`config.mk`:
```
export PLATFORM = ihp-sg13g2
export DESIGN_NAME = rs_mem_flat
export DESIGN_NICKNAME = d
export VERILOG_FILES = /design/src/rtl/rs_mem_pkg.sv /design/src/rtl/rs_mem_if.sv /design/src/rtl/rs_mem_operand.sv /design/src/rtl/rs_mem.sv /design/src/flat_wrapper.sv
export SDC_FILE = /design/constraint.sdc
export NUM_CORES = 1
export LEC_CHECK = 0
export ABC_AREA = 0
export BUFFER_PORTS_ARGS = -buffer_cell sg13g2_buf_2
export CORE_UTILIZATION = 45
export CTS_BUF_LIST = sg13g2_buf_8
export DETAILED_ROUTE_END_ITERATION = 6
export PLACE_DENSITY = 0.66
export SKIP_CTS_REPAIR_TIMING = 1
export SLEW_MARGIN = 10
export SYNTH_ARGS = -nofsm -noshare
export SYNTH_HDL_FRONTEND = slang
export SYNTH_SLANG_ARGS = --single-unit
```
`constraint.sdc`:
```
create_clock -name clk -period 1.5 [get_ports clk]
set_clock_uncertainty 0.2 [all_clocks]
set_input_delay 0.225 -clock clk [delete_from_list [all_inputs] [get_ports clk]]
set_output_delay 0.225 -clock clk [all_outputs]
set_load 0.01 [all_outputs]
```
`src/rtl/rs_mem_pkg.sv`:
```
`default_nettype none
// +--------------------------------------------------------------------------+
// | Module      : rs_mem_pkg                                                 |
// | Description : Shared defaults and record types for the memory            |
// |               reservation station (load/store buffer).                   |
// | Contents    : RS_DEPTH / RS_TAG_W defaults, ctl_t (per-entry control),   |
// |               operand_t, entry_t (complete entry record), head_ready().  |
// | Revision    : 1.0  initial release                                       |
// +--------------------------------------------------------------------------+
package rs_mem_pkg;

   localparam int RS_DEPTH = 4;
   localparam int RS_TAG_W = 4;
   localparam int WORD_W   = 32;
   localparam int BHW_W    = 3;

   // Control part of an entry; the operand parts live in rs_mem_operand.
   typedef struct packed {
      logic              valid;
      logic              mem_w;
      logic [BHW_W-1:0]  bhw;
      logic [WORD_W-1:0] imm;
   } ctl_t;

   typedef struct packed {
      logic                rdy;
      logic [RS_TAG_W-1:0] tag;
      logic [WORD_W-1:0]   data;
   } operand_t;

   // Complete logical view of one buffer entry.
   typedef struct packed {
      ctl_t                ctl;
      logic [RS_TAG_W-1:0] index;
      operand_t            rs1;
      operand_t            rs2;
   } entry_t;

   // Loads never read rs2, so only stores wait on it.
   function automatic logic head_ready(input ctl_t c, input logic rs1_rdy,
                                       input logic rs2_rdy);
      return c.valid & rs1_rdy & (rs2_rdy | ~c.mem_w);
   endfunction

endpackage
`default_nettype wire

```
`src/rtl/rs_mem_if.sv`:
```
`default_nettype none
// +--------------------------------------------------------------------------+
// | Module      : rs_mem_if                                                  |
// | Description : Dispatch, CDB and memory-FU bus of the memory reservation  |
// |               station.                                                   |
// | Modports    : slave  - the reservation station (consumes dispatch/CDB,   |
// |                        drives full and fu_*)                             |
// |               master - the surrounding pipeline                          |
// | Revision    : 1.0  initial release                                       |
// +--------------------------------------------------------------------------+
interface rs_mem_if
   import rs_mem_pkg::*;
#(
   parameter int TAG_W = RS_TAG_W
);
   // dispatch side
   logic              iss_valid;
   logic              iss_mem_w;
   logic [BHW_W-1:0]  iss_bhw;
   logic [WORD_W-1:0] iss_imm;
   logic              iss_rs1_rdy;
   logic              iss_rs2_rdy;
   logic [TAG_W-1:0]  iss_rs1_tag;
   logic [TAG_W-1:0]  iss_rs2_tag;
   logic [WORD_W-1:0] iss_rs1_data;
   logic [WORD_W-1:0] iss_rs2_data;
   logic [TAG_W-1:0]  iss_index;
   logic              full;
   // common data bus
   logic              cdb_valid;
   logic [TAG_W-1:0]  cdb_tag;
   logic [WORD_W-1:0] cdb_data;
   // memory functional unit
   logic              fu_idle;
   logic              fu_en;
   logic              fu_mem_w;
   logic [BHW_W-1:0]  fu_bhw;
   logic [WORD_W-1:0] fu_rs1_data;
   logic [WORD_W-1:0] fu_rs2_data;
   logic [WORD_W-1:0] fu_imm;
   logic [TAG_W-1:0]  fu_index;

   modport slave (
      input  iss_valid, iss_mem_w, iss_bhw, iss_imm, iss_rs1_rdy, iss_rs2_rdy,
             iss_rs1_tag, iss_rs2_tag, iss_rs1_data, iss_rs2_data, iss_index,
             cdb_valid, cdb_tag, cdb_data, fu_idle,
      output full, fu_en, fu_mem_w, fu_bhw, fu_rs1_data, fu_rs2_data, fu_imm,
             fu_index
   );

   modport master (
      output iss_valid, iss_mem_w, iss_bhw, iss_imm, iss_rs1_rdy, iss_rs2_rdy,
             iss_rs1_tag, iss_rs2_tag, iss_rs1_data, iss_rs2_data, iss_index,
             cdb_valid, cdb_tag, cdb_data, fu_idle,
      input  full, fu_en, fu_mem_w, fu_bhw, fu_rs1_data, fu_rs2_data, fu_imm,
             fu_index
   );

endinterface
`default_nettype wire

```
`src/rtl/rs_mem_operand.sv`:
```
`default_nettype none
// +--------------------------------------------------------------------------+
// | Module      : rs_mem_operand                                             |
// | Description : One source operand {rdy, tag, data} of a buffer entry,     |
// |               with CDB snooping and dispatch-time CDB bypass.            |
// | Ports       : clk, rst        clock / synchronous active-high reset      |
// |               i_entry_valid   owning entry holds a live op               |
// |               i_load          entry is being written by dispatch         |
// |               i_ld_*          operand as presented by dispatch           |
// |               i_cdb_*         common data bus broadcast                  |
// |               o_rdy, o_data   registered operand state                   |
// | Revision    : 1.0  initial release                                       |
// +--------------------------------------------------------------------------+
module rs_mem_operand
   import rs_mem_pkg::*;
#(
   parameter int TAG_W = RS_TAG_W
) (
   input  wire logic              clk,
   input  wire logic              rst,
   input  wire logic              i_entry_valid,
   input  wire logic              i_load,
   input  wire logic              i_ld_rdy,
   input  wire logic [TAG_W-1:0]  i_ld_tag,
   input  wire logic [WORD_W-1:0] i_ld_data,
   input  wire logic              i_cdb_valid,
   input  wire logic [TAG_W-1:0]  i_cdb_tag,
   input  wire logic [WORD_W-1:0] i_cdb_data,
   output logic                   o_rdy,
   output logic [WORD_W-1:0]      o_data
);

   logic              rdy_q,  rdy_d;
   logic [TAG_W-1:0]  tag_q,  tag_d;
   logic [WORD_W-1:0] data_q, data_d;

   always_comb begin
      rdy_d  = rdy_q;
      tag_d  = tag_q;
      data_d = data_q;
      if (i_load) begin
         tag_d = i_ld_tag;
         if (i_ld_rdy) begin
            rdy_d  = 1'b1;
            data_d = i_ld_data;
         end else if (i_cdb_valid && (i_cdb_tag == i_ld_tag)) begin
            // Producer broadcasts on the very edge the consumer enters.
            rdy_d  = 1'b1;
            data_d = i_cdb_data;
         end else begin
            rdy_d  = 1'b0;
            data_d = '0;
         end
      end else if (i_entry_valid && !rdy_q && i_cdb_valid &&
                   (i_cdb_tag == tag_q)) begin
         rdy_d  = 1'b1;
         data_d = i_cdb_data;
      end
   end

   always_ff @(posedge clk) begin
      if (rst) begin
         rdy_q  <= 1'b0;
         tag_q  <= '0;
         data_q <= '0;
      end else begin
         rdy_q  <= rdy_d;
         tag_q  <= tag_d;
         data_q <= data_d;
      end
   end

   assign o_rdy  = rdy_q;
   assign o_data = data_q;

endmodule
`default_nettype wire

```
`src/rtl/rs_mem.sv`:
```
`default_nettype none
// +--------------------------------------------------------------------------+
// | Module      : rs_mem                                                     |
// | Description : In-order load/store reservation station. Ops enter at the  |
// |               tail, wait for operands via CDB snooping and leave from    |
// |               the head only, preserving memory ordering.                 |
// | Ports       : clk   rising-edge clock                                    |
// |               rst   synchronous active-high reset                        |
// |               bus   rs_mem_if.slave: dispatch (iss_*, full), CDB (cdb_*),|
// |                     memory FU (fu_idle in, fu_en / fu_* out)             |
// | Revision    : 1.0  initial release                                       |
// +--------------------------------------------------------------------------+
module rs_mem
   import rs_mem_pkg::*;
#(
   parameter int DEPTH = RS_DEPTH,
   parameter int TAG_W = RS_TAG_W
) (
   input wire logic clk,
   input wire logic rst,
   rs_mem_if.slave  bus
);

   localparam int PTR_W = $clog2(DEPTH);
   localparam int CNT_W = $clog2(DEPTH + 1);
   localparam logic [CNT_W-1:0] C_FULL_COUNT = CNT_W'(DEPTH);
   localparam logic [PTR_W-1:0] C_PTR_ONE    = PTR_W'(1);

   ctl_t              ctl_q   [DEPTH];
   ctl_t              ctl_d   [DEPTH];
   logic [TAG_W-1:0]  index_q [DEPTH];
   logic [TAG_W-1:0]  index_d [DEPTH];
   logic [PTR_W-1:0]  head_q,  head_d;
   logic [PTR_W-1:0]  tail_q,  tail_d;
   logic [CNT_W-1:0]  count_q, count_d;

   logic [DEPTH-1:0]  w_rs1_rdy;
   logic [DEPTH-1:0]  w_rs2_rdy;
   logic [WORD_W-1:0] w_rs1_data [DEPTH];
   logic [WORD_W-1:0] w_rs2_data [DEPTH];

   logic              w_full;
   logic              w_enq;
   logic              w_deq;
   ctl_t              w_head;

   // Full looks only at registered occupancy: a dequeue in this cycle does
   // not make room for this cycle's dispatch.
   assign w_full = (count_q == C_FULL_COUNT);
   assign w_enq  = bus.iss_valid & ~w_full;
   assign w_head = ctl_q[head_q];
   assign w_deq  = head_ready(w_head, w_rs1_rdy[head_q], w_rs2_rdy[head_q]) &
                   bus.fu_idle;

   // FU presentation: head fields while the head is live, zero otherwise.
   always_comb begin
      bus.full        = w_full;
      bus.fu_en       = w_deq;
      bus.fu_mem_w    = 1'b0;
      bus.fu_bhw      = '0;
      bus.fu_imm      = '0;
      bus.fu_index    = '0;
      bus.fu_rs1_data = '0;
      bus.fu_rs2_data = '0;
      if (w_head.valid) begin
         bus.fu_mem_w    = w_head.mem_w;
         bus.fu_bhw      = w_head.bhw;
         bus.fu_imm      = w_head.imm;
         bus.fu_index    = index_q[head_q];
         bus.fu_rs1_data = w_rs1_data[head_q];
         bus.fu_rs2_data = w_rs2_data[head_q];
      end
   end

   always_comb begin
      ctl_d   = ctl_q;
      index_d = index_q;
      head_d  = head_q;
      tail_d  = tail_q;
      if (w_deq) begin
         ctl_d[head_q].valid = 1'b0;
         head_d              = head_q + C_PTR_ONE;
      end
      if (w_enq) begin
         ctl_d[tail_q].valid = 1'b1;
         ctl_d[tail_q].mem_w = bus.iss_mem_w;
         ctl_d[tail_q].bhw   = bus.iss_bhw;
         ctl_d[tail_q].imm   = bus.iss_imm;
         index_d[tail_q]     = bus.iss_index;
         tail_d              = tail_q + C_PTR_ONE;
      end
      count_d = count_q + CNT_W'(w_enq) - CNT_W'(w_deq);
   end

   always_ff @(posedge clk) begin
      if (rst) begin
         for (int i = 0; i < DEPTH; i++) begin
            ctl_q[i]   <= '0;
            index_q[i] <= '0;
         end
         head_q  <= '0;
         tail_q  <= '0;
         count_q <= '0;
      end else begin
         for (int i = 0; i < DEPTH; i++) begin
            ctl_q[i]   <= ctl_d[i];
            index_q[i] <= index_d[i];
         end
         head_q  <= head_d;
         tail_q  <= tail_d;
         count_q <= count_d;
      end
   end

   for (genvar g = 0; g < DEPTH; g++) begin : g_entry
      logic w_load;
      assign w_load = w_enq & (tail_q == PTR_W'(g));

      rs_mem_operand #(.TAG_W(TAG_W)) u_rs1 (
         .clk           (clk),
         .rst           (rst),
         .i_entry_valid (ctl_q[g].valid),
         .i_load        (w_load),
         .i_ld_rdy      (bus.iss_rs1_rdy),
         .i_ld_tag      (bus.iss_rs1_tag),
         .i_ld_data     (bus.iss_rs1_data),
         .i_cdb_valid   (bus.cdb_valid),
         .i_cdb_tag     (bus.cdb_tag),
         .i_cdb_data    (bus.cdb_data),
         .o_rdy         (w_rs1_rdy[g]),
         .o_data        (w_rs1_data[g])
      );

      rs_mem_operand #(.TAG_W(TAG_W)) u_rs2 (
         .clk           (clk),
         .rst           (rst),
         .i_entry_valid (ctl_q[g].valid),
         .i_load        (w_load),
         .i_ld_rdy      (bus.iss_rs2_rdy),
         .i_ld_tag      (bus.iss_rs2_tag),
         .i_ld_data     (bus.iss_rs2_data),
         .i_cdb_valid   (bus.cdb_valid),
         .i_cdb_tag     (bus.cdb_tag),
         .i_cdb_data    (bus.cdb_data),
         .o_rdy         (w_rs2_rdy[g]),
         .o_data        (w_rs2_data[g])
      );
   end

endmodule
`default_nettype wire

```
`src/flat_wrapper.sv`:
```
// flat-port wrapper written by rule: the top's interface ports become plain ports
module rs_mem_flat import rs_mem_pkg::*;
#(
   parameter int DEPTH = RS_DEPTH,
   parameter int TAG_W = RS_TAG_W
)
  (clk, rst, bus_iss_valid, bus_iss_mem_w, bus_iss_bhw, bus_iss_imm, bus_iss_rs1_rdy, bus_iss_rs2_rdy, bus_iss_rs1_tag, bus_iss_rs2_tag, bus_iss_rs1_data, bus_iss_rs2_data, bus_iss_index, bus_cdb_valid, bus_cdb_tag, bus_cdb_data, bus_fu_idle, bus_full, bus_fu_en, bus_fu_mem_w, bus_fu_bhw, bus_fu_rs1_data, bus_fu_rs2_data, bus_fu_imm, bus_fu_index);
  rs_mem_if #(.TAG_W(TAG_W)) bus_i ();
  input wire logic clk;
  input wire logic rst;
  input wire logic [$bits(bus_i.iss_valid)-1:0] bus_iss_valid;
  input wire logic [$bits(bus_i.iss_mem_w)-1:0] bus_iss_mem_w;
  input wire logic [$bits(bus_i.iss_bhw)-1:0] bus_iss_bhw;
  input wire logic [$bits(bus_i.iss_imm)-1:0] bus_iss_imm;
  input wire logic [$bits(bus_i.iss_rs1_rdy)-1:0] bus_iss_rs1_rdy;
  input wire logic [$bits(bus_i.iss_rs2_rdy)-1:0] bus_iss_rs2_rdy;
  input wire logic [$bits(bus_i.iss_rs1_tag)-1:0] bus_iss_rs1_tag;
  input wire logic [$bits(bus_i.iss_rs2_tag)-1:0] bus_iss_rs2_tag;
  input wire logic [$bits(bus_i.iss_rs1_data)-1:0] bus_iss_rs1_data;
  input wire logic [$bits(bus_i.iss_rs2_data)-1:0] bus_iss_rs2_data;
  input wire logic [$bits(bus_i.iss_index)-1:0] bus_iss_index;
  input wire logic [$bits(bus_i.cdb_valid)-1:0] bus_cdb_valid;
  input wire logic [$bits(bus_i.cdb_tag)-1:0] bus_cdb_tag;
  input wire logic [$bits(bus_i.cdb_data)-1:0] bus_cdb_data;
  input wire logic [$bits(bus_i.fu_idle)-1:0] bus_fu_idle;
  output wire logic [$bits(bus_i.full)-1:0] bus_full;
  output wire logic [$bits(bus_i.fu_en)-1:0] bus_fu_en;
  output wire logic [$bits(bus_i.fu_mem_w)-1:0] bus_fu_mem_w;
  output wire logic [$bits(bus_i.fu_bhw)-1:0] bus_fu_bhw;
  output wire logic [$bits(bus_i.fu_rs1_data)-1:0] bus_fu_rs1_data;
  output wire logic [$bits(bus_i.fu_rs2_data)-1:0] bus_fu_rs2_data;
  output wire logic [$bits(bus_i.fu_imm)-1:0] bus_fu_imm;
  output wire logic [$bits(bus_i.fu_index)-1:0] bus_fu_index;
  assign bus_i.iss_valid = bus_iss_valid;
  assign bus_i.iss_mem_w = bus_iss_mem_w;
  assign bus_i.iss_bhw = bus_iss_bhw;
  assign bus_i.iss_imm = bus_iss_imm;
  assign bus_i.iss_rs1_rdy = bus_iss_rs1_rdy;
  assign bus_i.iss_rs2_rdy = bus_iss_rs2_rdy;
  assign bus_i.iss_rs1_tag = bus_iss_rs1_tag;
  assign bus_i.iss_rs2_tag = bus_iss_rs2_tag;
  assign bus_i.iss_rs1_data = bus_iss_rs1_data;
  assign bus_i.iss_rs2_data = bus_iss_rs2_data;
  assign bus_i.iss_index = bus_iss_index;
  assign bus_i.cdb_valid = bus_cdb_valid;
  assign bus_i.cdb_tag = bus_cdb_tag;
  assign bus_i.cdb_data = bus_cdb_data;
  assign bus_i.fu_idle = bus_fu_idle;
  assign bus_full = bus_i.full;
  assign bus_fu_en = bus_i.fu_en;
  assign bus_fu_mem_w = bus_i.fu_mem_w;
  assign bus_fu_bhw = bus_i.fu_bhw;
  assign bus_fu_rs1_data = bus_i.fu_rs1_data;
  assign bus_fu_rs2_data = bus_i.fu_rs2_data;
  assign bus_fu_imm = bus_i.fu_imm;
  assign bus_fu_index = bus_i.fu_index;
  rs_mem #(.DEPTH(DEPTH), .TAG_W(TAG_W)) u_core (.clk(clk), .rst(rst), .bus(bus_i));
endmodule
```
==> results of run 1 <==
==> where the power goes <==
| part | switching, µW | internal (µW) | total [µW] |
|---|---|---|---|
| sequential | 229 | 17700 | 17900 |
| clock | 3400 | 3980 | 7390 |
| combinational | 2450 | 2320 | 4770 |
==> critical path, delay by kind of cell (launching register included) <==
family                 cells  cell delay, ns
multiplexers               1            0.16
AND/OR/NAND/NOR            1            0.09
flip-flops                 1            0.22
buffers and inverters      5            0.52
==> stage by stage <==
stage / util [%] / instances / setup WS (ns) / total power (µW) / hold slack (ns)
finish: 58.2 / 4802 / -0.300 / 30000 / 0.0137
global route: 58.2 / 4802 / -0.449 / 31000 / -0.00400
CTS: 55.7 / 4673 / -0.509 / 29600 / -0.228
detailed placement: 54.1 / 4590 / -0.227 / 22300 / 0.0876
global placement: 54.1 / 4590 / -0.187 / 22300 / 0.0837
floorplan: - / 4026 / 0.0773 / 20500 / 0.0772
==> metal layers <==
| metal | vias up | global-route usage, % |
|---|---|---|
| Metal3 | 927 | 21.1 |
| Metal4 | 12 | 0.263 |
| Metal2 | 13700 | 29.1 |
| Metal5 | - | 0.0250 |
| Metal1 | 14800 | - |
==> placed cells by master (no fill, tap or decap), types with 32 or more instances in the layout <==
cell and n:
a221oi_1 59, and2_1 145, nor4_2 46, dfrbpq_1 463
buf_8 345, tiehi 467, mux4_1 106, buf_1 294
buf_4 57, buf_16 34, buf_2 384, nand2_1 414
xor2_1 32, nor3_1 598, inv_1 295, o21ai_1 42
a21oi_1 480, and3_1 257, nor3_2 84, dlygate4sd3_1 108
==> how the worst max path moves through the flow <==
stage | from | end | slack, ns | cells after the start
2_1_floorplan | u_core.head_q[0] | bus_fu_index[0] | 0.08 | 4
3_3_place_gp | bus_cdb_tag[3] | u_core.g_entry[3].u_rs2.o_data[25] | -0.19 | 11
3_5_place_dp | bus_cdb_tag[3] | u_core.g_entry[3].u_rs2.o_data[13] | -0.23 | 11
4_1_cts | u_core.head_q[0] | bus_fu_imm[8] | -0.51 | 5
5_1_grt | u_core.head_q[1] | bus_fu_rs2_data[25] | -0.45 | 6
6_report | u_core.head_q[1] | bus_fu_rs1_data[20] | -0.30 | 7
==> layout make-up <==
class / count / area [µm²] / share of cell area (%)
clock buffer: 81 / 1910 / 2.65
inverter: 298 / 1640 / 2.27
multi-input combinational: 2346 / 26400 / 36.5
timing repair buffer: 1141 / 16000 / 22.1
sequential: 467 / 22900 / 31.7
tie: 467 / 3390 / 4.69
clock inverter: 2 / 16.3 / 0.0226
==> logic make-up (layout without fill, tap and decap cells) <==
logic type,after synthesis,count (layout)
other cells,1,467
buf+inv,746,1522
xor+xnor,44,44
simple gates,1605,1605
mux,111,111
compound gates,586,586
flops,467,467
==> flip-flops by register name, indices dropped and copies added, names as in the netlist <==
name / count
u_core.count_q: 3
u_core.ctl_q: 148
u_core.g_entry.u_rs1.o_data: 128
u_core.g_entry.u_rs1.o_rdy: 4
u_core.g_entry.u_rs1.tag_q: 16
u_core.g_entry.u_rs2.o_data: 128
u_core.g_entry.u_rs2.o_rdy: 4
u_core.g_entry.u_rs2.tag_q: 16
u_core.head_q: 2
u_core.index_q: 16
u_core.tail_q: 2
==> results.md, run 1 <==
- P_leak: 3.75 µW
- Via/cell ratio: 6.12
- Worst Hold Depth: 5
- Worst R2R Path Depth: 8
- CTS buffer count: 76
- # IOs: 261
- Pwr/cell area: 416 mW/mm²
- Yosys reg bits: 467
- Htree depth: 4
- Syn Area/Cell: 15.8 µm²
- Metal4 WL: 6290 µm
- Final wirelength: 149000 µm
- Fill cells: 6649
- Most frequent cell after synthesis: nor3_1
- N_diodes: 0
- FF-to-FF setup slack: -0.12 ns
- Post-Syn Area: 0.0561 mm²
- Post-route cell area: 0.0722 mm²
- Post-route ant nets: 0
- Fin. max-slew vios: 0
- Clk slew on worst S/H paths: 0.03 ns
- Area share of the largest cell type after synthesis: 40.8%
- Crit path kind: reg -> out
- Max-cap violations: 0
- WL Metal2: 74400 µm
- Synth cell count leaders: nor3_1, a21oi_1, dfrbpq_1
- # DRC: 0
- CTS Sinks: 467
- WHS Endpoint: u_core.g_entry[3].u_rs1.o_data[15]
- Min-delay worst type: in -> reg
- DR iter-0 viols: 1933
- Initial antenna violation count: 0
- Layout cell share with drive strength beyond 1: 20.3%
- Chip height: 388 µm
- Max clock buf depth: 3
- Die X: 388 µm
- Max Fanout on Critical Path: 8
- Wire per inst: 31.1 µm
- Combinational family with the most area after synthesis: simple AND/OR/NAND/NOR gates
- Num rows: 93
- Crit Reg-Reg Endpoint: u_core.count_q[1]
- Cells after Synth: 3560
- Pin count of the biggest net entering global routing: 17
- Total Routing Usage GR: 12.4%
- Grt total ovfl: 0
- Setup TNS: -28.09 ns
- Setup Viol. Count Final: 107
- Max layer used: Metal5
- Clk Latency, worst-skew pair: 0.37 ns
- CP endpoint kind: output port
- # nets final: 4952
- CP arrival: 1.37 ns
- Period utilization: 120%
- Failing checks: max-fanout violations, negative setup slack
- Ranking of synthesized cells by area: dfrbpq_1, nor3_1, a21oi_1
- Ys flop type: dfrbpq_1
- XOR/XNOR share of the synthesized area: 1.14%
- YS warnings: 1
- Pins over their fanout limit: 1
- Synth cell types: 38
- Actual slew at the worst max-slew pin: 0.323 ns
- CP max stage delay: 0.22 ns
- Compound-Gate Fraction of Synth Area: 10.1%
- Via count: 29.4k
- Placed cell area: 0.0671 mm²
- Register area share after synthesis: 40.8%
- Synth area leader: dfrbpq_1
- Max Fclk: 556 MHz
- GP Congestion: 0.504
- RSZ-0062 raised after global routing: yes
- Core ar.: 0.124 mm²
- Vias in the first global route: 28.9k
- Cell mode on critical path: buf_8
- WP data required: 1.07 ns
- First-pass GRT wire length: 217000 µm
- Beginning of the worst register-to-register path: u_core.head_q[0]
- Port buffer count: 260
- Routed Metal3 length: 68400 µm
- Peak supply drop: 9.68 mV
- Tap Count: 0
- Pre-Repair DR Iteration Count: 7
- Starting Density: 45.2%
- Clock root cell: buf_8
- Final setup margin: -0.300 ns
- DIE AREA: 0.151 mm²
- Post-DP HPWL: 117000 µm
- CP Launch Type: flip-flop
- CP max stage cell: dfrbpq_2
- Hold Startpoint: bus_cdb_data[15]
- Fin. Hold Viols: 0
- Min Tclk post-route: 1.80 ns
- CTS tree: done
- Area Growth Syn to Fin: 28.7%
- Status: finished with violations
- Ordered cell list for the critical path: buf_1 -> buf_8 -> buf_8 -> buf_8 -> mux4_1 -> and2_1 -> buf_2
- Simple-gate share of the synthesized area: 28.0%
- Mux cell area share after synthesis: 7.36%
- Rel. slew slack: 87.1%
Note: power is estimated with default switching activity, not from simulation.
==> run 2: changes to the inputs <==
==> constraint.sdc (replaced) <==
create_clock -name clk -period 1.5 [get_ports clk]
set_clock_uncertainty 0.2 [all_clocks]
set_input_delay 0.075 -clock clk [delete_from_list [all_inputs] [get_ports clk]]
set_output_delay 0.075 -clock clk [all_outputs]
set_load 0.01 [all_outputs]
==> run 2 against run 1 <==
The run still ends with max-fanout violations, negative setup slack unresolved. Cell count increased by 0.56%. Worst hold slack got worse by 0.0022 ns. Sequential share of layout area decreased by 0.12 points. First-iteration DRC count increased by 2.7%. Largest power group unchanged. Fmax increased by 6.6%. Clock power increased by 1%. Wire length decreased by 0.33%. Highest routed layer unchanged. Combinational power about the same.
==> results.md, run 2 (synthesis results as in run 1) <==
- Area Growth Syn to Fin: 29.2%
- Post-route ant nets: 0 (unchanged)
- Pre-Repair DR Iteration Count: 5 (-2)
- CP max stage cell: mux4_1
- Crit path buffers/inverters: 4 (-1)
- Min-delay worst type: in -> reg
- Htree depth: 4 (unchanged)
- Rel. slew slack: 88.2% (+1.1 points)
- Total Routing Usage GR: 12.3% (-0.18 points)
- Period utilization: 113% (-7.5 points)
- Setup Viol. Count Final: 111 (+3.7%)
- Max Fclk: 592 MHz (+6.6%)
- Crit path kind: reg -> out
- Fin. Hold Viols: 0 (unchanged)
- CP Launch Type: flip-flop
- Starting Density: 45.2% (unchanged)
- Pwr/cell area: 415 mW/mm² (-0.23%)
- Actual slew at the worst max-slew pin: 0.295 ns (-0.0275 ns)
- Wire per inst: 30.8 µm (-0.89%)
- Fin. max-slew vios: 0 (unchanged)
- Setup TNS: -16.35 ns (+11.74 ns)
- Switch Pwr: 6110 µW (+0.62%)
- P_int: 24000 µW (about the same)
- CTS Sinks: 467 (unchanged)
- CP max stage delay: 0.29 ns (+0.07 ns)
- Clk Latency, worst-skew pair: 0.38 ns (about the same)
- Multi-input logic area: 0.0267 mm² (+1.4%)
- Min Tclk post-route: 1.69 ns (-0.112 ns)
- Metal4 WL: 6170 µm (-2.0%)
- Tap Count: 0 (unchanged)
- GP Congestion: 0.501 (-0.48%)
- Num rows: 93 (unchanged)
- CTS tree: done
- Clock share of power: 24.8% (+0.2 points)
- Max clock buf depth: 3 (unchanged)
- Layout cell share with drive strength beyond 1: 20.2% (-0.093 points)
- Core ar.: 0.124 mm² (unchanged)
- Cell mode on critical path: buf_16
- Comb power frac: 15.7% (-0.2 points)
- Via/cell ratio: 6.12 (about the same)
- Overall power: 30100 µW (+0.16%)
- Ordered cell list for the critical path: mux4_1 -> buf_8 -> buf_16 -> buf_16 -> and2_1 -> buf_2
- Final wirelength: 149000 µm (-0.33%)
- Commonest non-fill, non-tap cell in the layout: nor3_1
- # nets final: 4979 (+0.55%)
- Initial antenna violation count: 0 (unchanged)
- Max-cap violations: 0 (unchanged)
- # IOs: 261 (unchanged)
- Die X: 388 µm (unchanged)
- Pin count of the biggest net entering global routing: 17 (unchanged)
- RSZ-0062 raised after global routing: yes
- First-pass GRT wire length: 214000 µm (-1.3%)
- CP endpoint kind: output port
- P_leak: 3.75 µW (about the same)
- Port buffer count: 260 (unchanged)
- CTS buffer count: 76 (unchanged)
- FF-to-FF setup slack: -0.16 ns (-0.04 ns)
- Largest Register: u_core.ctl_q
- WP data required: 1.22 ns (+0.15 ns)
- Largest register FFs: 148 (unchanged)
- Vias in the first global route: 28.6k (-1.0%)
- Most used cells in the layout excluding fill and tap cells: nor3_1, a21oi_1, tiehi, dfrbpq_1, nand2_1
- # DRC: 0 (unchanged)
- WL Metal2: 75000 µm (+0.80%)
- DR iter-0 viols: 1986 (+2.7%)
- DIE AREA: 0.151 mm² (unchanged)
- Clk slew on worst S/H paths: 0.04 ns (about the same)
- Fill cells: 6485 (-2.5%)
- Via count: 29.6k (+0.63%)
- Grt total ovfl: 0 (unchanged)
- Pins over their fanout limit: 1 (unchanged)
- Max Fanout on Critical Path: 8 (unchanged)
- FF+latch area: 0.0229 mm² (about the same)
- Share of power burned in registers: 59.4% (about the same)
- Final setup margin: -0.188 ns (+0.112 ns)
- Peak supply drop: 12.8 mV (+32%)
- CP arrival: 1.41 ns (+0.04 ns)
- Post-DP HPWL: 114000 µm (-2.2%)
- Status: finished with violations
- N_diodes: 0 (unchanged)
- Sw frac: 20.3% (+0.091 points)
- Chip height: 388 µm (unchanged)
- Kind of cell adding the most delay to the critical path: buffers and inverters
- Routed Metal3 length: 67500 µm (-1.3%)
- Clock root cell: buf_8
- Failing checks: max-fanout violations, negative setup slack
- Post-layout util: 58.4% (+0.23 points)
==> run 2: cell count changes in the layout (fill, tap and decap cells not counted), sizes merged <==
cell,change
buf,-12
inv,-1
dlygate4sd3,+40
==> run 2: final timing paths <==
check | startpoint | to | cells after the start
worst min-delay path | bus_cdb_valid | u_core.g_entry[1].u_rs2.o_data[29] | 6
worst min register to register | u_core.ctl_q[9] | u_core.ctl_q[9] | 2
worst max register to register | u_core.head_q[1] | u_core.count_q[2] | 10
worst max-delay path | u_core.head_q[1] | bus_fu_rs1_data[18] | 6
==> run 2: area by class of cell <==
type	count	share of cell area, %
clock buffer	82	2.67
timing repair buffer	1168	21.9
inverter	298	2.25
multi-input combinational	2346	36.9
sequential	467	31.6
clock inverter	1	0.0100
tie	467	4.68
==> run 2: power by group through the flow <==
stage	sequential [µW]	clock (µW)	combinational (µW)
4_1_cts	17900	7480	4020
3_5_place_dp	18100	0	4000
5_1_grt	17900	7970	5100
6_report	17900	7470	4740
3_3_place_gp	18000	0	3960
2_1_floorplan	18000	0	2550
==> run 2: routing by layer <==
layer / track usage [%] / vias to the layer above / share of wire (%)
Metal5: 0 / - / 0.048
Metal4: 0.252 / 9 / 4.1
Metal2: 28.9 / 13800 / 50
Metal1: - / 14800 / -
Metal3: 20.6 / 943 / 45
==> run 2: worst reg2reg max path, delay by kind of cell (launching register included) <==
kind            cells  stage delay [ns]
simple gates        2             0.32
mux                 2             0.30
flops               1             0.25
buf+inv             5             0.38
compound gates      1             0.10
==> run 2: through the flow <==
| stage | hold slack, ns | instance area [µm²] | std cells | setup slack, ns |
|---|---|---|---|---|
| final | 0.0115 | 72500 | 4829 | -0.188 |
| after global routing | 0.00390 | 72500 | 4829 | -0.326 |
| after CTS | -0.375 | 67200 | 4646 | -0.552 |
| after detailed placement | 0.0701 | 65300 | 4563 | -0.116 |
| after global placement | 0.0683 | 65300 | 4562 | -0.0867 |
| after floorplan | -0.0192 | 59500 | 4026 | 0.0933 |
==> run 3: changes to the inputs <==
--- a/config.mk
+++ b/config.mk
@@ -7,10 +7,12 @@
 export LEC_CHECK = 0
 export ABC_AREA = 0
 export BUFFER_PORTS_ARGS = -buffer_cell sg13g2_buf_2
+export CORE_MARGIN = 24
 export CORE_UTILIZATION = 45
 export CTS_BUF_LIST = sg13g2_buf_8
 export DETAILED_ROUTE_END_ITERATION = 6
 export PLACE_DENSITY = 0.66
+export RECOVER_POWER = 25
 export SKIP_CTS_REPAIR_TIMING = 1
 export SLEW_MARGIN = 10
 export SYNTH_ARGS = -nofsm -noshare
==> run 3 against run 2 <==
The flow still finishes with violations (max-fanout violations, negative setup slack). Cell area shrank 1.6%. Fmax shrank 1.4%. Clock power is essentially flat. Sequential share of layout area grew 0.50 points. Combinational power shrank 4%. Die area grew 6.8%. Worst hold slack gained 0.051 ns. Critical path depth grew 1. Total power shrank 0.51%. Largest cell class unchanged.
==> results.md, run 3 (synthesis results as in run 1) <==
- Htree depth: 4 (unchanged)
- CP arrival: 1.44 ns (+0.03 ns)
- Worst R2R Path Depth: 9 (-1)
- Chip height: 401 µm (+3.3%)
- Max Fanout on Critical Path: 8 (unchanged)
- Starting Density: 45.7% (+0.49 points)
- FF-to-FF setup slack: -0.11 ns (+0.05 ns)
- GP Congestion: 0.520 (+3.8%)
- Port buffer count: 260 (unchanged)
- First-pass GRT wire length: 217000 µm (+1.2%)
- WP data required: 1.22 ns (about the same)
- CTS tree: done
- Layout cell share with drive strength beyond 1: 18.8% (-1.4 points)
- Actual slew at the worst max-slew pin: 0.330 ns (+0.0349 ns)
- DIE AREA: 0.161 mm² (+6.8%)
- WHS Endpoint: u_core.ctl_q[76]
- RSZ-0062 raised after global routing: yes
- # DRC: 0 (unchanged)
- Final setup margin: -0.212 ns (-0.0241 ns)
- Post-route ant nets: 0 (unchanged)
- Pwr/cell area: 420 mW/mm² (+1.1%)
- Die X: 401 µm (+3.3%)
- DR iter-0 viols: 2028 (+2.1%)
- Hold Startpoint: bus_iss_imm[2]
- Grt total ovfl: 0 (unchanged)
- Crit Reg-Reg Endpoint: u_core.count_q[2]
- N_diodes: 0 (unchanged)
- Largest register FFs: 148 (unchanged)
- Pre-Repair DR Iteration Count: 5 (unchanged)
- Peak supply drop: 7.76 mV (-39%)
- Largest Register: u_core.ctl_q
- P_leak: 3.67 µW (-2.1%)
- Setup Viol. Count Final: 217 (+95%)
- Final wirelength: 151000 µm (+1.3%)
- # IOs: 261 (unchanged)
- Overall power: 29900 µW (-0.51%)
- Fin. Hold Viols: 0 (unchanged)
- Num rows: 92 (-1.1%)
- Rel. slew slack: 86.8% (-1.4 points)
- Period utilization: 114% (+1.6 points)
- Max clock buf depth: 3 (unchanged)
- Tap Count: 0 (unchanged)
- Area Growth Syn to Fin: 27.1%
- Multi-input logic area: 0.0264 mm² (-1.2%)
- CTS Sinks: 467 (unchanged)
- Max-cap violations: 0 (unchanged)
- Worst Hold Depth: 4 (-2)
- Min-delay worst type: in -> reg
- CP endpoint kind: output port
- CP Launch Type: flip-flop
- Most used cells in the layout excluding fill and tap cells: nor3_1, a21oi_1, tiehi, dfrbpq_1, nand2_1
- Via count: 29.4k (-0.54%)
- Fill cells: 6631 (+2.3%)
- FF+latch area: 0.0229 mm² (about the same)
- Initial antenna violation count: 0 (unchanged)
- Pin count of the biggest net entering global routing: 17 (unchanged)
- Beginning of the worst register-to-register path: u_core.head_q[1]
- Total Routing Usage GR: 11.7% (-0.53 points)
- Fin. max-slew vios: 0 (unchanged)
- Post-DP HPWL: 118000 µm (+3.1%)
- CTS buffer count: 76 (unchanged)
- Core ar.: 0.123 mm² (-1.1%)
- Clk slew on worst S/H paths: 0.03 ns (about the same)
- Clk Latency, worst-skew pair: 0.38 ns (about the same)
- Crit path kind: reg -> out
- Vias in the first global route: 28.5k (-0.44%)
- Failing checks: max-fanout violations, negative setup slack
- Commonest non-fill, non-tap cell in the layout: nor3_1
- Via/cell ratio: 6.09 (-0.48%)
- Post-layout util: 58.1% (-0.30 points)
- Max Fclk: 584 MHz (-1.4%)
- Status: finished with violations
- # nets final: 4976 (-0.060%)
- Min Tclk post-route: 1.71 ns (+0.0241 ns)
- Clock root cell: buf_8
- Worst Setup SP: u_core.head_q[0]
- Pins over their fanout limit: 1 (unchanged)
- Wire per inst: 31.2 µm (+1.4%)
[run 3: cell types whose count changed in the layout (fill, tap and decap cells not counted), sizes merged]
cell         delta
buf             -5
dlygate4sd3     +2
[run 3: metrics by stage]
| step | area, µm² | setup slack [ns] | hold slack, ns | cells | setup TNS (ns) |
|---|---|---|---|---|---|
| global route | 71300 | -0.339 | 0.000700 | 4826 | -79.03 |
| global placement | 65200 | -0.264 | 0.0681 | 4555 | -18.16 |
| detailed placement | 65200 | -0.260 | 0.0712 | 4557 | -18.11 |
| floorplan | 59500 | 0.0933 | -0.0192 | 4026 | 0 |
| CTS | 67200 | -0.438 | -0.372 | 4640 | -43.85 |
| finish | 71300 | -0.212 | 0.0622 | 4826 | -19.32 |
[run 3: worst max path at each step]
stage                     slack (ns)  cells past startpoint                                 end
after floorplan                 0.09                      8                   u_core.count_q[2]
after global placement         -0.26                      9  u_core.g_entry[2].u_rs1.o_data[21]
after detailed placement       -0.26                      9  u_core.g_entry[2].u_rs1.o_data[23]
after CTS                      -0.44                      7                 bus_fu_rs2_data[18]
after global routing           -0.34                      6                 bus_fu_rs1_data[12]
final                          -0.21                      7                 bus_fu_rs1_data[14]
[run 3: area by class of cell]
type                       count  area share (%)
tie                          467            4.75
clock buffer                  82            2.71
multi-input combinational   2346            37.0
sequential                   467            32.1
clock inverter                 1          0.0102
inverter                     298            2.29
timing repair buffer        1165            21.1
[run 3: worst max-delay path, stage by stage (launching register included)]
cell and delay, ns:
dfrbpq_2 0.21, buf_8 0.09, buf_16 0.09, buf_16 0.09, buf_8 0.11, mux4_1 0.28, and2_1 0.10, buf_2 0.08
[run 3: power by group]
part | internal, µW | switching [µW] | total [µW]
clock network | 4030 | 3440 | 7470
logic | 2150 | 2420 | 4570
registers | 17700 | 241 | 17900
total | 23800 | 6100 | 29900
[run 3: routing by layer]
layer	part of all wire, %	track usage, %	wire length (µm)	up-vias
Metal1	-	-	-	14800
Metal5	0.068	0	102	-
Metal4	4.7	0.122	7110	16
Metal2	48	27.2	72800	13500
Metal3	47	20.2	70700	1043
